$ cat config.mk
export PLATFORM = asap7
export DESIGN_NAME = des_round_controller
export DESIGN_NICKNAME = d
export VERILOG_FILES = /design/src/rtl/des_pkg.sv /design/src/rtl/des_key_shift_lut.sv /design/src/rtl/des_round_controller.sv
export SDC_FILE = /design/constraint.sdc
export NUM_CORES = 1
export LEC_CHECK = 0
export CORE_MARGIN = 3
export CORE_UTILIZATION = 50
export CORNER = WC
export CTS_CLUSTER_DIAMETER = 30
export DETAILED_ROUTE_END_ITERATION = 12
export DONT_BUFFER_PORTS = 1
export HOLD_SLACK_MARGIN = 5.0
export PLACE_DENSITY = 0.76
export SLEW_MARGIN = 40
export SYNTH_ARGS = -nofsm -noshare
export SYNTH_HDL_FRONTEND = slang
export SYNTH_SLANG_ARGS = --single-unit
export TNS_END_PERCENT = 50
$ cat constraint.sdc
# times in ps, capacitances in fF
create_clock -name clk -period 334 [get_ports clk]
set_clock_uncertainty 15 [all_clocks]
set_input_delay 50.1 -clock clk [delete_from_list [all_inputs] [get_ports clk]]
set_output_delay 50.1 -clock clk [all_outputs]
set_load 0.5 [all_outputs]
$ cat src/rtl/des_pkg.sv
// Shared constants for the DES round controller: FSM encoding, round bounds
// and the encrypt key-rotation schedule.
package des_pkg;

  localparam logic [3:0] ROUND_LAST = 4'd15;

  typedef enum logic [1:0] {
    ST_IDLE  = 2'd0,
    ST_ROUND = 2'd1,
    ST_DONE  = 2'd2
  } state_t;

  // Left-rotation amount applied to C/D before the subkey of each round is drawn.
  localparam logic [1:0] ENC_SHIFT_TABLE [0:15] = '{
    2'd1, 2'd1, 2'd2, 2'd2, 2'd2, 2'd2, 2'd2, 2'd2,
    2'd1, 2'd2, 2'd2, 2'd2, 2'd2, 2'd2, 2'd2, 2'd1
  };

  // Decrypt starts from the unrotated PC1 key, which already equals K16's C/D.
  localparam logic [1:0] DEC_ROUND0_SHIFT = 2'd0;

endpackage

$ cat src/rtl/des_key_shift_lut.sv
// Round index + mode -> C/D rotation amount for that round's subkey.
module des_key_shift_lut
  import des_pkg::*;
(
  input  logic [3:0] round_idx,
  input  logic       decrypt,
  output logic [1:0] shift
);

  // Right-rotation in decrypt mirrors the encrypt schedule except round 0.
  always_comb begin
    shift = ENC_SHIFT_TABLE[round_idx];
    if (decrypt && (round_idx == 4'd0)) begin
      shift = DEC_ROUND0_SHIFT;
    end
  end

endmodule

$ cat src/rtl/des_round_controller.sv
// Iterative 16-round DES sequencer: accepts a block, steps the round datapath
// and key schedule, then holds done until the consumer acknowledges.
module des_round_controller
  import des_pkg::*;
#(
  parameter int ROUND_WAIT = 0
) (
  input  logic       clk,
  input  logic       reset_n,
  input  logic       start_din,
  input  logic       decrypt_din,
  input  logic       abort_din,
  input  logic       done_ack_din,
  output logic       start_ready_dout,
  output logic       busy_dout,
  output logic       load_sel_dout,
  output logic       round_en_dout,
  output logic [3:0] round_count_dout,
  output logic [1:0] key_shift_dout,
  output logic       key_dir_dout,
  output logic       last_round_dout,
  output logic       done_dout
);

  localparam logic [1:0] WAIT_INIT = 2'(ROUND_WAIT);

  state_t     state, state_nxt;
  logic [3:0] round_cnt, round_cnt_nxt;
  logic [1:0] wait_cnt, wait_cnt_nxt;
  logic       mode, mode_nxt;
  logic [1:0] lut_shift;

  des_key_shift_lut u_shift_lut (
    .round_idx (round_cnt),
    .decrypt   (mode),
    .shift     (lut_shift)
  );

  always_ff @(posedge clk or negedge reset_n) begin
    if (!reset_n) begin
      state     <= ST_IDLE;
      round_cnt <= 4'd0;
      wait_cnt  <= 2'd0;
      mode      <= 1'b0;
    end else begin
      state     <= state_nxt;
      round_cnt <= round_cnt_nxt;
      wait_cnt  <= wait_cnt_nxt;
      mode      <= mode_nxt;
    end
  end

  assign round_count_dout = round_cnt;

  always_comb begin
    state_nxt        = state;
    round_cnt_nxt    = round_cnt;
    wait_cnt_nxt     = wait_cnt;
    mode_nxt         = mode;
    start_ready_dout = 1'b0;
    busy_dout        = 1'b0;
    load_sel_dout    = 1'b0;
    round_en_dout    = 1'b0;
    key_shift_dout   = 2'd0;
    key_dir_dout     = 1'b0;
    last_round_dout  = 1'b0;
    done_dout        = 1'b0;

    unique case (state)
      ST_IDLE: begin
        start_ready_dout = 1'b1;
        if (start_din) begin
          state_nxt     = ST_ROUND;
          round_cnt_nxt = 4'd0;
          wait_cnt_nxt  = WAIT_INIT;
          mode_nxt      = decrypt_din;
        end
      end

      ST_ROUND: begin
        busy_dout       = 1'b1;
        load_sel_dout   = (round_cnt == 4'd0);
        last_round_dout = (round_cnt == ROUND_LAST);
        key_shift_dout  = lut_shift;
        key_dir_dout    = mode;
        // The datapath registers advance only on the final cycle of each round.
        if (wait_cnt != 2'd0) begin
          wait_cnt_nxt = wait_cnt - 2'd1;
        end else begin
          round_en_dout = 1'b1;
          if (round_cnt == ROUND_LAST) begin
            state_nxt = ST_DONE;
          end else begin
            round_cnt_nxt = round_cnt + 4'd1;
            wait_cnt_nxt  = WAIT_INIT;
          end
        end
      end

      ST_DONE: begin
        busy_dout = 1'b1;
        done_dout = 1'b1;
        if (done_ack_din) begin
          state_nxt = ST_IDLE;
        end
      end

      default: begin
        state_nxt = ST_IDLE;
      end
    endcase

    // Abort wins over every transition and suppresses the pending round update.
    if (abort_din) begin
      state_nxt     = ST_IDLE;
      round_cnt_nxt = 4'd0;
      wait_cnt_nxt  = 2'd0;
      round_en_dout = 1'b0;
    end
  end

endmodule

==> metrics.csv, run 1 <==
metric,value,unit
outcome,"finished, violations left",
violations,negative setup slack,
synthTopCellsByArea,"DFFASRHQNx1 39%, AND2x2 6.0%, AO21x1 6.0%",
yosys_warnings,1,
yosys.area_share.simple,30.9,%
wl_per_cell,1.86,microns
critPathArrivalTime,308,ps
synth_xor_area_share,0,%
fin_cells,139,
tightest_slew,83.6,ps
grt_use_m2,5.22,%
grt_first_pass_wirelength,372,microns
crit_chain,"INVx2, AND2x4, AND5x1",
maxCapViolations,0,
async_reset_ff_share,100,%
final-hold-violation-count,0,
cpPeakStageDelay,115,ps
hpwlAfterDp,182,microns
p_sw_share,35.5,%
startpoint,state[0],
ant_nets,0,
clkSlewWorstSetupHoldPaths,29,ps
reg2reg_depth,6,
vias,839,
rr_endpoint,round_count_dout[1],
num_io_pins,19,
cp.required,269,ps
max-vdd-ir-drop,2030,uV
synthFlopType,DFFASRHQNx1,
cts_tree,built,
startpoint_type,flop,
ff2ff_setup_slack,-31,ps
p_per_area,6220,nW/um^2
yosys.area_share.adder,0,%
num_rows,14,
slew_headroom,73.9,%
cp-end-kind,output pin,
worstPathMaxFanout,4,
crit_type,flop to output pin,
net-switching-power,0.0278,mW
synth_seq_cells,9,
tns,-302,ps
finalSetupViolations,12,
drtPass1Iterations,4,
comb_power_share,46.5,%
crit_family,flip-flops,
cts_root_buf,BUFx2,
cp.depth,3,
grt_usage,2.98,%
sequentialPowerShare,29.4,%
clk_latency,59,ps
grt_max_degree,10,
die_h,10.2,microns
use_m3,5.49,%
use_m4,2.90,%
die_w,10.2,microns
finalWorstSetupSlack,-39.2,ps
yosysSeqAreaShare,38.9,%
overflow,0,
viasPerCell,6.04,
placedCellCount,115,
drc,0,
gp_congestion,0.521,
path_buf_inv,1,
drt-initial-drc-count,42,
mostFrequentLayoutCell,BUFx2,
grt_pass1_vias,761,
yosysTopAreaCellShare,38.9,%
netlist_instances,69,
netlist_area,8.78,sq um
layout.nets,118,
final_max_slew_viol_count,0,
cts_buffers,3,
min_period_over_period,112,%
cts_sinks,9,
hold_path.class,input port to flop,
die-area,104,sq um
period_needed,373,ps
p_leak,144,nW
fmax,2680,MHz
port_buffers,0,
htreeDepth,1,
drive_above_1_share,55.0,%
rr_startpoint,state[0],
synth_compound_area_share,21.3,%
rsz0062_at_grt,yes,
final_cell_mix,"29 x BUFx2, 9 x DFFASRHQNx1, 9 x TIEHIx1",
synth_top_cell_by_area,DFFASRHQNx1,
max-clock-path-buffers,2,
ys_types,25,
synth_comb_area_leader,simple AND/OR/NAND/NOR gates,
diodes,0,
utilization,80.1,%
endpoint,load_sel_dout,
floorplan.initialDensity,55.8,%
syn_avg_cell_area,0.127,sq um
clkPwrFrac,24.1,%
slowest_stage,DFFASRHQNx1,
hold_ws,12.9,ps
drt_wl_total,258,microns
grt_busiest_layer,M3,
core,15.7,sq um
p_int,0.0504,mW
syn_to_final_growth,43.5,%
layer usage:
layer,part of all wire (%),routed length (microns)
M2,28,72
M7,0,0
M5,4.3,11
M3,46,119
M4,21,54
M6,0,0
area by class of cell:
type                    instances  area [sq um]
repair buffers                 32          2.43
fillers                        70          3.12
tie cells                       9         0.394
multi-input cells              46          4.72
well taps                      28         0.816
clock buffers                   4         0.292
flip-flops and latches          9          3.41
inverters                      11         0.525
cell families (layout without fill, tap and decap cells):
logic type,Yosys count,after routing
flip-flops,9,9
AND/OR/NAND/NOR,29,29
other,1,9
buffers and inverters,13,47
AO/OA/AOI/OAI,17,17
worst min-delay path: stages:
cell and delay, ps:
BUFx2 19, INVx1 8, AO32x1 34
worst min-delay path by stage:
stage	to	startpoint	slack, ps	cells past startpoint
after global placement	round_count_dout[2]	reset_n	7	0
after CTS	wait_cnt[1]	abort_din	6	3
after floorplan	mode	reset_n	7	0
after detailed placement	round_count_dout[1]	reset_n	7	0
final	state[1]	done_ack_din	13	3
after global routing	state[1]	done_ack_din	12	3
synth_stat cells (2+ instances only):
master and instances:
AND2x2 6, AND3x1 4, AO21x1 6, DFFASRHQNx1 9
INVx1 9, INVx2 2, NAND2x1 3, NOR2x1 5
OA211x2 2, OA21x2 5, OR2x2 2, OR3x1 2
OR4x1 2
power by group through the flow:
stage          Clock [mW]  Combinational [mW]  Sequential, mW
6_report           0.0189              0.0364          0.0230
5_1_grt            0.0201              0.0382          0.0232
4_1_cts            0.0184              0.0346          0.0230
3_5_place_dp            0              0.0282          0.0235
3_3_place_gp            0              0.0279          0.0234
2_1_floorplan           0              0.0193          0.0253
timing repair:
action,4_1_cts,5_1_grt
hold buffers,7,2
setup endpoints to repair,6,13
endpoints found under the hold margin,17,2
setup buffers,8,3
pin swaps,5,2
gates resized for setup,7,3
state kept, by name (all words and copies together) (netlist names):
signal / flops
mode: 1
round_count_dout: 4
state: 2
wait_cnt: 2
metrics by stage:
step / total power [mW] / cell area [sq um] / setup WS (ps)
finish: 0.0783 / 12.6 / -39.2
global route: 0.0814 / 12.6 / -50.1
CTS: 0.0760 / 12.2 / -38.2
detailed placement: 0.0517 / 10.6 / 13.9
global placement: 0.0513 / 10.6 / 14.2
floorplan: 0.0446 / 9.19 / 0.610
Note: power is estimated with default switching activity, not from simulation.
==> inputs of run 2 (changes only) <==
Settings changed: SYNTH_HIERARCHICAL set to 1, SYNTH_MINIMUM_KEEP_SIZE set to 0.
==> run 2 against run 1 <==
Compared with the run above:
- the run still ends with negative setup slack unresolved
- routed wire length up 10%
- sequential share of layout area decreased by 3.2 points
- highest routed layer unchanged
- clock-buffer cell count unchanged
- global-route usage up 0.16 points
- final area is 13% higher
- flip-flop and latch count stayed put
==> metrics.csv, run 2 <==
metric,value,unit,change
outcome,"finished, violations left",,
violations,negative setup slack,,
cts_buffers,3,,unchanged
drc,0,,unchanged
clkSlewWorstSetupHoldPaths,32,ps,+2 ps
finalPower,0.106,mW,+35%
diodes,0,,unchanged
slew_headroom,78.5,%,+4.6 points
clkPwrFrac,25.1,%,+1.0 points
wl_per_cell,1.84,microns,-0.64%
num_io_pins,19,,unchanged
tns,-302,ps,+0.660 ps
core,17.9,sq um,+14%
grt_usage,3.14,%,+0.16 points
p_leak,170,nW,+18%
reg2reg_depth,6,,unchanged
cp-end-kind,output pin,,
netlist_area,10.1,sq um,+15%
cts_sinks,9,,unchanged
final-hold-violation-count,0,,unchanged
clk_latency,58,ps,about the same
hold_path.class,input port to flop,,
overflow,0,,unchanged
drive_above_1_share,51.6,%,-3.3 points
final_max_slew_viol_count,0,,unchanged
grt_first_pass_wirelength,431,microns,+16%
cts_root_buf,BUFx2,,
drtPass1Iterations,4,,unchanged
grt_max_degree,10,,unchanged
p_sw_share,34.2,%,-1.3 points
p_int,0.0696,mW,+38%
drt_wl_total,284,microns,+10%
syn_to_final_growth,41.7,%,
mostFrequentLayoutCell,BUFx2,,
viasPerCell,5.80,,-3.9%
endpoint,key_shift_dout[0],,
vias,893,,+6.4%
critPathArrivalTime,345,ps,+37 ps
p_per_area,7440,nW/um^2,+20%
synth_commonest_cells,"10 x AND3x1, 10 x INVx1, 9 x DFFASRHQNx1",,
largest_reg_flops,4,,unchanged
async_reset_ff_share,100,%,unchanged
port_buffers,0,,unchanged
dpl-instance-area,12.1,sq um,+13%
synthFlopType,DFFASRHQNx1,,
layout.nets,131,,+11%
drt-m2-wl,88,microns,+22%
hpwlAfterDp,205,microns,+12%
hp-start,done_ack_din,,
max-clock-path-buffers,2,,unchanged
yosys_warnings,33,,+32
max-vdd-ir-drop,3010,uV,+49%
finalWorstSetupSlack,-76.3,ps,-37.1 ps
finalSetupViolations,13,,+1
die-area,110,sq um,+5.9%
sequentialPowerShare,22.1,%,-7.3 points
ff_latch_area,3.41,sq um,unchanged
final_cell_mix,"32 x BUFx2, 9 x AND3x1, 9 x DFFASRHQNx1, 9 x TIEHIx1, 7 x INVx1",,
cts_tree,built,,
fmax,2440,MHz,-9.1%
route.m3.wl,143,microns,+20%
startpoint,round_count_dout[2],,
syn_avg_cell_area,0.127,sq um,+0.11%
finalInstanceArea,14.3,sq um,+13%
m4_length,37,microns,-31%
ys_types,28,,+12%
startpoint_type,flop,,
num_rows,15,,+1
rr_endpoint,round_count_dout[2],,
netlist_instances,79,,+14%
period_needed,410,ps,+37.1 ps
floorplan.initialDensity,56.1,%,+0.25 points
synth_seq_cells,9,,unchanged
maxCapViolations,0,,unchanged
gp_congestion,0.508,,-2.3%
comb_power_share,52.8,%,+6.3 points
crit_type,flop to output pin,,
tightest_slew,68.9,ps,-14.6 ps
rr_startpoint,state[0],,
net-switching-power,0.0363,mW,+31%
die_w,10.5,microns,+2.9%
htreeDepth,1,,unchanged
synth_top_cell_by_area,DFFASRHQNx1,,
synthTopCellsByArea,"DFFASRHQNx1 34%, AND3x1 8.7%, AND4x1 5.1%",,
drt-initial-drc-count,25,,-40%
die_h,10.5,microns,+2.9%
yosysSeqAreaShare,33.9,%,-5.0 points
min_period_over_period,123,%,+11 points
multi_input_area,5.21,sq um,+10%
worstPathMaxFanout,4,,unchanged
cp.required,269,ps,about the same
yosysTopAreaCellShare,33.9,%,-5.0 points
rsz0062_at_grt,yes,,
ff2ff_setup_slack,-22,ps,+9 ps
grt_pass1_vias,842,,+11%
fill_cells,89,,+27%
ant_nets,0,,unchanged
[run 2: what timing repair did]
| item | CTS | global route |
|---|---|---|
| hold buffers | 7 | 0 |
| gates cloned | 0 | 0 |
| endpoints found under the hold margin | 18 | 0 |
| setup endpoints to repair | 11 | 14 |
| pin swaps | 0 | 6 |
| gates resized for setup | 12 | 3 |
| setup buffers | 10 | 2 |
[run 2: power groups by stage]
stage          registers, mW  clock network, mW  logic [mW]
2_1_floorplan         0.0256                  0      0.0309
3_3_place_gp          0.0238                  0      0.0448
3_5_place_dp          0.0239                  0      0.0457
4_1_cts               0.0235             0.0267      0.0527
5_1_grt               0.0237             0.0275      0.0586
6_report              0.0235             0.0266      0.0560
[run 2: cell families after synthesis]
| logic type | after synthesis | share of synthesized area, % |
|---|---|---|
| AO/OA/AOI/OAI | 16 | 19.0 |
| XOR/XNOR | 1 | 1.59 |
| buffers and inverters | 19 | 14.8 |
| flip-flops | 9 | 33.9 |
| other | 1 | 0.435 |
| AND/OR/NAND/NOR | 33 | 30.3 |
[run 2: worst min path at each step]
stage / endpoint / slack, ps / depth (start not counted)
detailed placement: round_count_dout[1] / 7 / 0
CTS: state[1] / 12 / 3
global route: state[0] / 12 / 2
floorplan: mode / 7 / 0
global placement: round_count_dout[0] / 7 / 0
finish: state[1] / 12 / 3
[run 2: critical path: stages (launching register included)]
cell and delay (ps):
DFFASRHQNx1 103, INVx2 32, NOR2x2 23, OA211x2 55, OR3x1 46, AND3x1 27
[run 2: area by class of cell]
class / instances / area share, %
multi-input cells: 50 / 36.5
flip-flops and latches: 9 / 23.9
repair buffers: 38 / 22.0
well taps: 30 / 6.13
inverters: 14 / 5.73
clock buffers: 4 / 2.97
tie cells: 9 / 2.76
[run 2: per-stage QoR]
step	std cells	hold WS [ps]	util (%)	setup slack [ps]
2_1_floorplan	87	6.85	-	-26.8
3_3_place_gp	131	7.42	67.2	-2.79
3_5_place_dp	131	7.38	67.2	-6.63
4_1_cts	152	12.2	78.0	-76.5
5_1_grt	154	11.9	79.5	-85.2
6_report	154	12.5	79.5	-76.3
[run 2: per-layer routing]
metal,GRT usage [%],vias to the layer above,part of all wire (%)
M3,6.70,64,50
M7,0,-,0
M1,-,348,-
M5,0.951,0,4.9
M2,5.34,464,31
M4,2.25,17,13
M6,0,0,0
